File: config.mk
export PLATFORM = ihp-sg13g2
export DESIGN_NAME = kernel_conv_engine_flat
export DESIGN_NICKNAME = d
export VERILOG_FILES = /design/src/rtl/kernel_conv_engine_if.sv /design/src/rtl/kernel_conv_engine.sv /design/src/flat_wrapper.sv
export SDC_FILE = /design/constraint.sdc
export NUM_CORES = 2
export LEC_CHECK = 0
export ABC_CLOCK_PERIOD_IN_PS = 13900
export BUFFER_PORTS_ARGS = -buffer_cell sg13g2_buf_2
export CAP_MARGIN = 20
export CELL_PAD_IN_SITES_DETAIL_PLACEMENT = 0
export CELL_PAD_IN_SITES_GLOBAL_PLACEMENT = 1
export CORE_UTILIZATION = 40
export DETAILED_ROUTE_END_ITERATION = 12
export PLACE_DENSITY = 0.68
export REMOVE_ABC_BUFFERS = 1
export SLEW_MARGIN = 30
export SYNTH_ARGS = -nofsm -noshare
export SYNTH_HDL_FRONTEND = slang
export SYNTH_SLANG_ARGS = --single-unit
File: constraint.sdc
create_clock -name clk -period 13.9 [get_ports clk]
set_input_delay 2.78 -clock clk [delete_from_list [all_inputs] [get_ports clk]]
set_output_delay 2.78 -clock clk [all_outputs]
set_load 0.05 [all_outputs]
File: src/rtl/kernel_conv_engine_if.sv
// kernel_conv_engine_if: kernel-programming port, frame control and the
// pixel input/output streams of the convolution engine.
// master = processor / stream side, slave = engine.
interface kernel_conv_engine_if #(
    parameter int PIX_W  = 8,
    parameter int COEF_W = 8,
    parameter int SEL_W  = 2,
    parameter int IDX_W  = 4
);
    logic              coef_we;
    logic              norm_we;
    logic [SEL_W-1:0]  coef_sel;
    logic [IDX_W-1:0]  coef_idx;
    logic [COEF_W-1:0] coef_data;
    logic [SEL_W-1:0]  krn_sel;
    logic              start;
    logic              busy;
    logic              in_valid;
    logic              in_ready;
    logic [PIX_W-1:0]  in_pixel;
    logic              out_valid;
    logic              out_ready;
    logic [PIX_W-1:0]  out_pixel;
    logic              out_last;
    logic              frame_done;

    modport master (
        output coef_we, norm_we, coef_sel, coef_idx, coef_data, krn_sel, start,
        output in_valid, in_pixel, out_ready,
        input  busy, in_ready, out_valid, out_pixel, out_last, frame_done
    );

    modport slave (
        input  coef_we, norm_we, coef_sel, coef_idx, coef_data, krn_sel, start,
        input  in_valid, in_pixel, out_ready,
        output busy, in_ready, out_valid, out_pixel, out_last, frame_done
    );
endinterface

File: src/rtl/kernel_conv_engine.sv
// kernel_conv_engine: streaming KxK 2-D convolution over one IMG_W x IMG_H
// frame, using a bank of NUM_KRN programmable signed kernels with per-kernel
// normalisation shift. Only valid-region pixels are emitted.
// Optional build macro KRN_ABS_EN: negative normalised results are replaced by
// their magnitude instead of clamping to zero.
module kernel_conv_engine #(
    parameter int PIX_W   = 8,
    parameter int COEF_W  = 8,
    parameter int K       = 3,
    parameter int IMG_W   = 64,
    parameter int IMG_H   = 64,
    parameter int NUM_KRN = 4
) (
    input  logic                clk,
    input  logic                rst,
    kernel_conv_engine_if.slave bus_if
);
    localparam int KK     = K * K;
    localparam int CTR    = KK / 2;
    localparam int SEL_W  = (NUM_KRN > 1) ? $clog2(NUM_KRN) : 1;
    localparam int CW     = (IMG_W > 1) ? $clog2(IMG_W) : 1;
    localparam int RW     = (IMG_H > 1) ? $clog2(IMG_H) : 1;
    localparam int PROD_W = COEF_W + PIX_W + 1;
    localparam int ACC_W  = PIX_W + COEF_W + $clog2(KK) + 1;
    localparam logic signed [ACC_W-1:0] PIX_MAX = ACC_W'((1 << PIX_W) - 1);

    typedef enum logic [1:0] {IDLE, RUN, FLUSH, DONE} state_t;

    state_t state_q, state_d;
    logic [CW-1:0]    col_q;
    logic [RW-1:0]    row_q;
    logic [SEL_W-1:0] krn_q;

    logic signed [COEF_W-1:0] coef_q  [NUM_KRN][KK];
    logic [3:0]               shift_q [NUM_KRN];

    logic [PIX_W-1:0] linebuf [K-1][IMG_W];
    logic [PIX_W-1:0] col_vec [K];

    logic [PIX_W-1:0]         win_p0 [K][K];
    logic                     vld_p0, last_p0;
    logic signed [PROD_W-1:0] prod_p1 [KK];
    logic                     vld_p1, last_p1;
    logic signed [ACC_W-1:0]  acc_p1;
    logic [PIX_W-1:0]         result_p1;
    logic [PIX_W-1:0]         out_pixel_q;
    logic                     out_valid_q, out_last_q;

    logic stall, run_ready, hs, at_col_end, at_row_end, last_px, in_region;
    logic sel_ok, idx_ok;

    // Signed coefficient times zero-extended pixel, both widened before multiply.
    function automatic logic signed [PROD_W-1:0] mul_px(input logic signed [COEF_W-1:0] c,
                                                        input logic [PIX_W-1:0] p);
        logic signed [PROD_W-1:0] ce, pe;
        ce = {{(PROD_W-COEF_W){c[COEF_W-1]}}, c};
        pe = {{(PROD_W-PIX_W){1'b0}}, p};
        return ce * pe;
    endfunction

    // Map a normalised sum onto the unsigned pixel range.
    function automatic logic [PIX_W-1:0] sat_pix(input logic signed [ACC_W-1:0] v);
        logic signed [ACC_W-1:0] m;
        m = v;
`ifdef KRN_ABS_EN
        if (v < 0) m = -v;
`else
        if (v < 0) m = '0;
`endif
        if (m > PIX_MAX) return '1;
        return m[PIX_W-1:0];
    endfunction

    assign stall      = out_valid_q & ~bus_if.out_ready;
    assign run_ready  = (state_q == RUN) & ~stall;
    assign hs         = bus_if.in_valid & run_ready;
    assign at_col_end = (col_q == CW'(IMG_W - 1));
    assign at_row_end = (row_q == RW'(IMG_H - 1));
    assign last_px    = at_col_end & at_row_end;
    assign in_region  = (int'(row_q) >= K - 1) && (int'(col_q) >= K - 1);
    assign sel_ok     = int'(bus_if.coef_sel) < NUM_KRN;
    assign idx_ok     = int'(bus_if.coef_idx) < KK;

    assign bus_if.out_valid = out_valid_q;
    assign bus_if.out_pixel = out_pixel_q;
    assign bus_if.out_last  = out_last_q;

    // Frame FSM: next state and control outputs.
    always_comb begin
        state_d           = state_q;
        bus_if.in_ready   = 1'b0;
        bus_if.busy       = 1'b0;
        bus_if.frame_done = 1'b0;
        unique case (state_q)
            IDLE: begin
                if (bus_if.start) state_d = RUN;
            end
            RUN: begin
                bus_if.in_ready = run_ready;
                bus_if.busy     = 1'b1;
                if (hs && last_px) state_d = FLUSH;
            end
            FLUSH: begin
                bus_if.busy = 1'b1;
                // Nothing left behind the output register and it is leaving now.
                if (!vld_p0 && !vld_p1 && (!out_valid_q || bus_if.out_ready)) state_d = DONE;
            end
            DONE: begin
                bus_if.frame_done = 1'b1;
                state_d           = IDLE;
            end
            default: state_d = IDLE;
        endcase
    end

    // FSM state, raster position counters and kernel selection latched at start.
    always_ff @(posedge clk or posedge rst) begin
        if (rst) begin
            state_q <= IDLE;
            col_q   <= '0;
            row_q   <= '0;
            krn_q   <= '0;
        end else begin
            state_q <= state_d;
            if (state_q == IDLE && bus_if.start) begin
                col_q <= '0;
                row_q <= '0;
                krn_q <= bus_if.krn_sel;
            end else if (hs) begin
                if (at_col_end) begin
                    col_q <= '0;
                    row_q <= at_row_end ? '0 : row_q + 1'b1;
                end else begin
                    col_q <= col_q + 1'b1;
                end
            end
        end
    end

    // Kernel bank: identity on reset, writable only between frames.
    always_ff @(posedge clk or posedge rst) begin
        if (rst) begin
            for (int k = 0; k < NUM_KRN; k++) begin
                for (int i = 0; i < KK; i++) begin
                    coef_q[k][i] <= (i == CTR) ? COEF_W'(1) : '0;
                end
                shift_q[k] <= '0;
            end
        end else if (state_q == IDLE) begin
            if (bus_if.coef_we && sel_ok && idx_ok)
                coef_q[bus_if.coef_sel][bus_if.coef_idx] <= bus_if.coef_data;
            if (bus_if.norm_we && sel_ok)
                shift_q[bus_if.coef_sel] <= bus_if.coef_data[3:0];
        end
    end

    // Current column of the window: stored rows from the line buffers plus the new pixel.
    always_comb begin
        for (int j = 0; j < K - 1; j++) col_vec[j] = linebuf[j][col_q];
        col_vec[K-1] = bus_if.in_pixel;
    end

    // Line buffers: each row slot moves one row older on every accepted pixel.
    always_ff @(posedge clk) begin
        if (hs) begin
            for (int j = 0; j < K - 1; j++) linebuf[j][col_q] <= col_vec[j+1];
        end
    end

    // Stage 0: KxK window slides left by one column per accepted pixel.
    always_ff @(posedge clk) begin
        if (hs) begin
            for (int r = 0; r < K; r++) begin
                for (int c = 0; c < K - 1; c++) win_p0[r][c] <= win_p0[r][c+1];
                win_p0[r][K-1] <= col_vec[r];
            end
        end
    end

    // Stage 1: per-tap products, frozen while the output is stalled.
    always_ff @(posedge clk) begin
        if (!stall) begin
            for (int r = 0; r < K; r++) begin
                for (int c = 0; c < K; c++) begin
                    prod_p1[r*K+c] <= mul_px(coef_q[krn_q][r*K+c], win_p0[r][c]);
                end
            end
        end
    end

    // Stage 2 combinational part: adder tree, normalising shift, saturation.
    always_comb begin
        acc_p1 = '0;
        for (int i = 0; i < KK; i++) begin
            acc_p1 = acc_p1 + {{(ACC_W-PROD_W){prod_p1[i][PROD_W-1]}}, prod_p1[i]};
        end
        result_p1 = sat_pix(acc_p1 >>> shift_q[krn_q]);
    end

    // Pipeline valid/last tracking and the output register; all hold on stall.
    always_ff @(posedge clk or posedge rst) begin
        if (rst) begin
            vld_p0      <= 1'b0;
            last_p0     <= 1'b0;
            vld_p1      <= 1'b0;
            last_p1     <= 1'b0;
            out_valid_q <= 1'b0;
            out_last_q  <= 1'b0;
            out_pixel_q <= '0;
        end else if (!stall) begin
            vld_p0      <= hs & in_region;
            last_p0     <= hs & last_px;
            vld_p1      <= vld_p0;
            last_p1     <= last_p0;
            out_valid_q <= vld_p1;
            out_last_q  <= last_p1;
            if (vld_p1) out_pixel_q <= result_p1;
        end
    end
endmodule

File: src/flat_wrapper.sv
// flat-port wrapper written by rule: the top's interface ports become plain ports
module kernel_conv_engine_flat 
#(
    parameter int PIX_W   = 8,
    parameter int COEF_W  = 8,
    parameter int K       = 3,
    parameter int IMG_W   = 64,
    parameter int IMG_H   = 64,
    parameter int NUM_KRN = 4
)
  (clk, rst, bus_if_coef_we, bus_if_norm_we, bus_if_coef_sel, bus_if_coef_idx, bus_if_coef_data, bus_if_krn_sel, bus_if_start, bus_if_in_valid, bus_if_in_pixel, bus_if_out_ready, bus_if_busy, bus_if_in_ready, bus_if_out_valid, bus_if_out_pixel, bus_if_out_last, bus_if_frame_done);
  kernel_conv_engine_if #(.PIX_W(PIX_W), .COEF_W(COEF_W), .SEL_W(2), .IDX_W(4)) bus_if_i ();
  input  logic clk;
  input  logic rst;
  input wire logic [$bits(bus_if_i.coef_we)-1:0] bus_if_coef_we;
  input wire logic [$bits(bus_if_i.norm_we)-1:0] bus_if_norm_we;
  input wire logic [$bits(bus_if_i.coef_sel)-1:0] bus_if_coef_sel;
  input wire logic [$bits(bus_if_i.coef_idx)-1:0] bus_if_coef_idx;
  input wire logic [$bits(bus_if_i.coef_data)-1:0] bus_if_coef_data;
  input wire logic [$bits(bus_if_i.krn_sel)-1:0] bus_if_krn_sel;
  input wire logic [$bits(bus_if_i.start)-1:0] bus_if_start;
  input wire logic [$bits(bus_if_i.in_valid)-1:0] bus_if_in_valid;
  input wire logic [$bits(bus_if_i.in_pixel)-1:0] bus_if_in_pixel;
  input wire logic [$bits(bus_if_i.out_ready)-1:0] bus_if_out_ready;
  output wire logic [$bits(bus_if_i.busy)-1:0] bus_if_busy;
  output wire logic [$bits(bus_if_i.in_ready)-1:0] bus_if_in_ready;
  output wire logic [$bits(bus_if_i.out_valid)-1:0] bus_if_out_valid;
  output wire logic [$bits(bus_if_i.out_pixel)-1:0] bus_if_out_pixel;
  output wire logic [$bits(bus_if_i.out_last)-1:0] bus_if_out_last;
  output wire logic [$bits(bus_if_i.frame_done)-1:0] bus_if_frame_done;
  assign bus_if_i.coef_we = bus_if_coef_we;
  assign bus_if_i.norm_we = bus_if_norm_we;
  assign bus_if_i.coef_sel = bus_if_coef_sel;
  assign bus_if_i.coef_idx = bus_if_coef_idx;
  assign bus_if_i.coef_data = bus_if_coef_data;
  assign bus_if_i.krn_sel = bus_if_krn_sel;
  assign bus_if_i.start = bus_if_start;
  assign bus_if_i.in_valid = bus_if_in_valid;
  assign bus_if_i.in_pixel = bus_if_in_pixel;
  assign bus_if_i.out_ready = bus_if_out_ready;
  assign bus_if_busy = bus_if_i.busy;
  assign bus_if_in_ready = bus_if_i.in_ready;
  assign bus_if_out_valid = bus_if_i.out_valid;
  assign bus_if_out_pixel = bus_if_i.out_pixel;
  assign bus_if_out_last = bus_if_i.out_last;
  assign bus_if_frame_done = bus_if_i.frame_done;
  kernel_conv_engine #(.PIX_W(PIX_W), .COEF_W(COEF_W), .K(K), .IMG_W(IMG_W), .IMG_H(IMG_H), .NUM_KRN(NUM_KRN)) u_core (.clk(clk), .rst(rst), .bus_if(bus_if_i));
endmodule
### After elaboration in Yosys (flattened, before gate mapping)

Memories as Yosys holds them, arrays and structs flattened.
Cells that the tools add are included.
W data, S select, Z words.

* $add $sub $neg: 10
* $mul: 9
* magnitude comparators: 12
* equality and inequality tests: 8
* shift operators: 1
* mux-type cells: 44
* bitwise logic cells: 12
* reductions and logical operators: 22

Operators with widths (count)
* $mux W512: 1
* $bwmux W288: 1
* $mux W72: 3
* $mul A8 B9 Y17: 9
* $add A21 B21 Y21: 7
* $bmux W72 S2: 1
* $demux W72 S2: 1
* $bmux W8 S6: 2
* $mux W8: 8
* $demux W8 S6: 1
* $mux W6: 7
* $demux W8 S4: 1
* $gt A21 B9 Y1 const B: 1
* $lt A21 B1 Y1 const B: 1
* $mux W21: 1
* $sshr A21 B4 Y21: 1
* $add A17 B17 Y18: 1
* $bwmux W16: 1
* $add A6 B1 Y6 const B: 2
* $eq A6 B6 Y1 const B: 2
* $ge A6 B2 Y1 const B: 2
* $mux W4: 3
* $logic_and A1 B1 Y1: 9
* $bmux W4 S2: 1
* 27 further kinds: 51

* register bits: 334
* RAM bits: 1249
* input port bits: 31
* output and inout bits: 13
* logic and storage cells: 172
* memories: 3

Memories
* u_core.linebuf: depth 2, width 512, rd ports 2, clocked after Yosys merged registers in 0, wr ports 2, line kernel_conv_engine.sv:37 `logic [PIX_W-1:0] linebuf [K-1][IMG_W];`
* u_core.prod_p1: depth 9, width 17, rd ports 9, clocked after Yosys merged registers in 0, wr ports 9, line kernel_conv_engine.sv:42 `logic signed [PROD_W-1:0] prod_p1 [KK];`
* u_core.win_p0: depth 3, width 24, rd ports 3, clocked after Yosys merged registers in 0, wr ports 3, line kernel_conv_engine.sv:40 `logic [PIX_W-1:0] win_p0 [K][K];`

### Depth between registers and ports, before layout

An unclocked memory read counts as a cell.

* word-level depth: 15
* depth in mapped cells: 38

### Worst setup path after synthesis

OpenSTA, ideal clock, no wires.

* path kind: in2out
* start point: input bus_if_out_ready
* end point: output bus_if_in_ready
* data arrival time: 3447 ps
* data required time: 11120 ps
* path slack: 7673 ps
* stages: 3
* cells stage by stage: nor2b_1 -> buf_1 -> nor3_1

* word-level cells in the longest chain between the ends: 5

RTL lines
* start: declaration: line flat_wrapper.sv:24 `input wire logic [$bits(bus_if_i.out_ready)-1:0] bus_if_out_ready;`
* $not A1 Y1: line kernel_conv_engine.sv:74 `assign stall = out_valid_q & ~bus_if.out_ready;`
* $and A1 B1 Y1: line kernel_conv_engine.sv:74
* $not A1 Y1 (no line)
* $and A1 B1 Y1: line kernel_conv_engine.sv:75 `assign run_ready = (state_q == RUN) & ~stall;`
* $mux W1: line kernel_conv_engine.sv:94 `unique case (state_q)`
* end: declaration: line flat_wrapper.sv:26 `output wire logic [$bits(bus_if_i.in_ready)-1:0] bus_if_in_ready;`

No other way between the ends.

### Final worst setup path

Same ends and word-level chain as after synthesis.

==> results.txt <==
After detailed routing, the average wire length per cell comes to 33.89 um. The final-report hold violation count is 0, and the gate count after technology mapping is 11683. Row generation in the floorplan step produced 179 rows. The run finished, with violations left. TritonCTS created 246 clock buffers.

Number of setup buffers added after CTS: 0. The run gives 7082 ps as the least setup slack across all paths after layout. The checks that failed: fanout limit. The startpoint identified for the worst hold timing path is u_core.linebuf[0][309]. Synthesis instantiated 43 different standard cells from the library.

The worst-case IR drop observed on VDD is 9.678 mV. In this run the tool buffered the top-level ports with 43 buffer cells. The finished layout holds 12715 standard cells, fillers aside.

Startpoint of the worst-slack reg-to-reg timing path: u_core.prod_p1[0][2]. The clock reaches the later pin of the worst-skew pair after 470 ps. In this run, placement finished with an instance count of 12459. Across all layers, the routed design uses 83182 vias.

The worst endpoint required time was 11120 ps; the number of cells on the worst hold path was 2. At the worst endpoint, the arrival time is 4040 ps. Before CTS, the worst setup slack after placement is 6974 ps. For the flop-to-flop setup slack, the log shows 7750 ps. In the routed layout, each cell is associated on average with a via count of 6.542. The startpoint type of the worst setup path is an input pin. The run gives 17160 nW as the static leakage. For the via count of the first global-routing pass, the log shows 82594.

The mean cell area of the mapped netlist is 15.77 um^2. The effective utilization at floorplan was 40.16%. The tools report the count of yosys warnings during synthesis as 2.

The tools report the cell area after synthesis as 184300 um^2. The run gives 0 as the number of hold buffers added after cts. Routability-driven placement finished with a final weighted congestion of 0.4832. In the final layout, the share of cells above drive strength 1 is 2.596%. The tools report the max-fanout violation count as 2.

The core region is 458900 um^2. The number of buffers on the longest clock path was 4. Sequential elements use 41.85% of the synthesized area. For the deepest level of the CTS H-tree, the log shows 5. Area overhead of the layout relative to synthesis: 8.746%. For the die area, the log shows 509500 um^2. Derived from the worst setup path, the maximum achievable clock frequency is 146.7 MHz. Clock-pin slew was measured on the worst setup and hold paths at 20 ps. Dividing total power by cell area gives a power density of 88.77 nW/um^2. 44 I/O pins were placed. In the synthesized netlist the dominant register cell turns out to be sg13g2_dfrbpq_1. The register area was 77110 um^2. Clock skew on the completed layout was measured at 40.98 ps. For the number of iterations in the first detailed-routing pass, the log shows 5.

Launch point of the critical path: bus_if_out_ready. The tools report the total congestion overflow after global routing as 0. The buffer type at the clock tree root was sg13g2_buf_16. The worst setup path is captured at an output pin.

The endpoint of the lowest-slack register-to-register path was u_core.bus_if.out_pixel[1]. The tools report the initial antenna violation count as 7. The measured slew at the worst slew-check pin is 1322 ps, and the vertical die dimension is 713.8 um. Of the available clock period, the critical path in the final layout requires 49.05%. Entering global routing, the biggest net connects 17 pins.

The minimum clock period after layout works out to 6818 ps. The largest fanout of any net on the critical path was 7. For hold timing, the worst endpoint is u_core.linebuf[0][309]. For this run, design rule violations remaining after detail routing come to 0. Measured along the x axis, the die boundary spans 713.8 um. In the final timing run, aggregate negative setup slack is 0 ps.

TritonCTS built the clock tree. The logs give 340000 um for the total half-perimeter wirelength after legalization and detailed placement and 0 for the number of nets still failing antenna checks after routing. Overall routing resource usage: 10.46%. The run gives 27450 as the number of filler instances in the final layout.

The worst hold path belongs to the class reg2reg. The total count of max-transition violations in the final report was 0; the count of cells along the worst register-to-register path was 23. The first global-routing pass estimated 630300 um of wire.

The iteration-0 DRC count of the detailed router was 5188; the total wirelength of the detailed-routed design was 430900 um. Tap insertion was completed with 0 tapcells. The tools report the number of gates given a new drive strength after cts as 0. The critical path in this run is classified as in2out. The headroom to the max-slew limit was 47.29%.

Setup violations remaining at the end of the flow were counted as 0. The count of nets after finishing came out at 12738. Max-cap violations in this run came to 0. The completed layout was analyzed and its total power is 0.01779 W. The TritonCTS sink count was 1574. Setup repair after global routing left no endpoint under its margin. Area used by multi-input combinational logic: 94000 um^2. The post-synthesis sequential element count works out to 1574.
==> cells by family (layout without fill, tap and decap cells) <==
kind of cell	count (synthesis)	count (layout)	share of synthesized area (%)
AOI/OAI and AO/OA	2619	2619	14.15
xor gates and xnor gates	1066	1066	8.397
buffers and inverters	1730	1520	7.146
DFF	1574	1574	41.85
muxes	1152	1152	12.84
other	1	1243	0.003939
and+or+nand+nor	3541	3541	15.62
==> sequential cells by signal (all words and copies together) (netlist names) <==
signal / cells
u_core.bus_if.out_last: 1
u_core.bus_if.out_pixel: 8
u_core.bus_if.out_valid: 1
u_core.coef_q: 288
u_core.col_q: 6
u_core.krn_q: 2
u_core.last_p0: 1
u_core.last_p1: 1
u_core.linebuf: 1024
u_core.prod_p1: 144
u_core.row_q: 6
u_core.shift_q: 16
u_core.state_q: 2
u_core.vld_p0: 1
u_core.vld_p1: 1
u_core.win_p0: 72
==> synthesized netlist by cell type, types with 4 or more instances <==
library cell | n | area share [%]
sg13g2_and2_1 | 171 | 0.84
sg13g2_o21ai_1 | 1073 | 5.3
sg13g2_nand3_1 | 199 | 0.98
sg13g2_mux4_1 | 138 | 2.9
sg13g2_and4_1 | 20 | 0.16
sg13g2_or2_1 | 87 | 0.43
sg13g2_nand2_1 | 1413 | 5.6
sg13g2_dfrbpq_1 | 1574 | 42
sg13g2_a21oi_2 | 11 | 0.087
sg13g2_a22oi_1 | 468 | 2.8
sg13g2_nor4_2 | 5 | 0.059
sg13g2_buf_4 | 43 | 0.34
sg13g2_and3_1 | 31 | 0.21
sg13g2_buf_2 | 76 | 0.37
sg13g2_nor4_1 | 33 | 0.19
sg13g2_mux2_2 | 4 | 0.043
sg13g2_xnor2_1 | 777 | 6.1
sg13g2_a221oi_1 | 143 | 1.1
sg13g2_or4_1 | 7 | 0.055
sg13g2_buf_8 | 29 | 0.37
sg13g2_xor2_1 | 289 | 2.3
sg13g2_buf_1 | 1362 | 5.4
sg13g2_nand2b_1 | 192 | 0.95
sg13g2_nor2b_1 | 112 | 0.55
sg13g2_or3_1 | 33 | 0.23
sg13g2_inv_1 | 217 | 0.64
sg13g2_nand3b_1 | 33 | 0.23
sg13g2_mux2_1 | 1010 | 9.9
sg13g2_nand4_1 | 125 | 0.74
sg13g2_nor3_1 | 133 | 0.65
sg13g2_nor3_2 | 6 | 0.053
sg13g2_a21o_1 | 176 | 1.2
sg13g2_nor2_1 | 933 | 3.7
sg13g2_a21oi_1 | 747 | 3.7
==> routing by layer <==
metal / wire length [um] / track usage (%) / up-vias
Metal4: 16010 / 0.2996 / 40
Metal1: - / - / 41798
Metal2: 222700 / 25.17 / 39257
Metal5: 683 / 0.03087 / -
Metal3: 191500 / 17.04 / 2087
==> per-stage QoR <==
step / hold slack (ps) / utilization, % / area (um^2)
detailed placement: 275.1 / 41.18 / 189000
finish: 279.9 / 43.67 / 200400
global route: 290.6 / 43.67 / 200400
floorplan: 260.4 / - / 181300
CTS: 282.5 / 43.67 / 200400
global placement: 270.3 / 41.18 / 189000
==> cell usage in the layout, fill, tap and decap left out, drive strengths merged, types with 125 or more instances in the layout <==
| cell type | n |
|---|---|
| o21ai | 1073 |
| a21oi | 758 |
| inv | 219 |
| buf | 1301 |
| mux2 | 1014 |
| nor3 | 139 |
| nand3 | 199 |
| a21o | 177 |
| dfrbpq | 1574 |
| xnor2 | 777 |
| nand2 | 1415 |
| and2 | 173 |
| nor2 | 935 |
| a22oi | 468 |
| tiehi | 1240 |
| a221oi | 143 |
| nand4 | 125 |
| nand2b | 192 |
| mux4 | 138 |
| xor2 | 289 |
==> report_power, final <==
part / switching, W / internal [W] / total (W)
Sequential: 0.000525 / 0.00781 / 0.00834
Combinational: 0.00337 / 0.00202 / 0.00539
Clock: 0.00142 / 0.00263 / 0.00406
==> final cells by class <==
type                    instances  share of cell area, %
inverters                     217                 0.5894
tie cells                    1240                  4.491
clock buffers                 251                  5.681
flip-flops and latches       1574                  38.48
diodes                          3               0.008148
repair buffers               1050                  3.842
multi-input cells            8378                  46.91
clock inverters                 2               0.005432
==> worst max-delay path, cell delays in order <==
cell and delay, ps:
sg13g2_buf_2 60, sg13g2_nor2b_1 190, sg13g2_nor3_1 690, sg13g2_buf_2 320
==> how the worst max path moves through the flow <==
stage / end / slack, ps
2_1_floorplan: bus_if_in_ready / 4530
3_3_place_gp: bus_if_in_ready / 6970
3_5_place_dp: bus_if_in_ready / 6970
4_1_cts: bus_if_in_ready / 6970
5_1_grt: bus_if_in_ready / 6870
6_report: bus_if_in_ready / 7080
No activity file was read; power rests on OpenSTA's default activity.
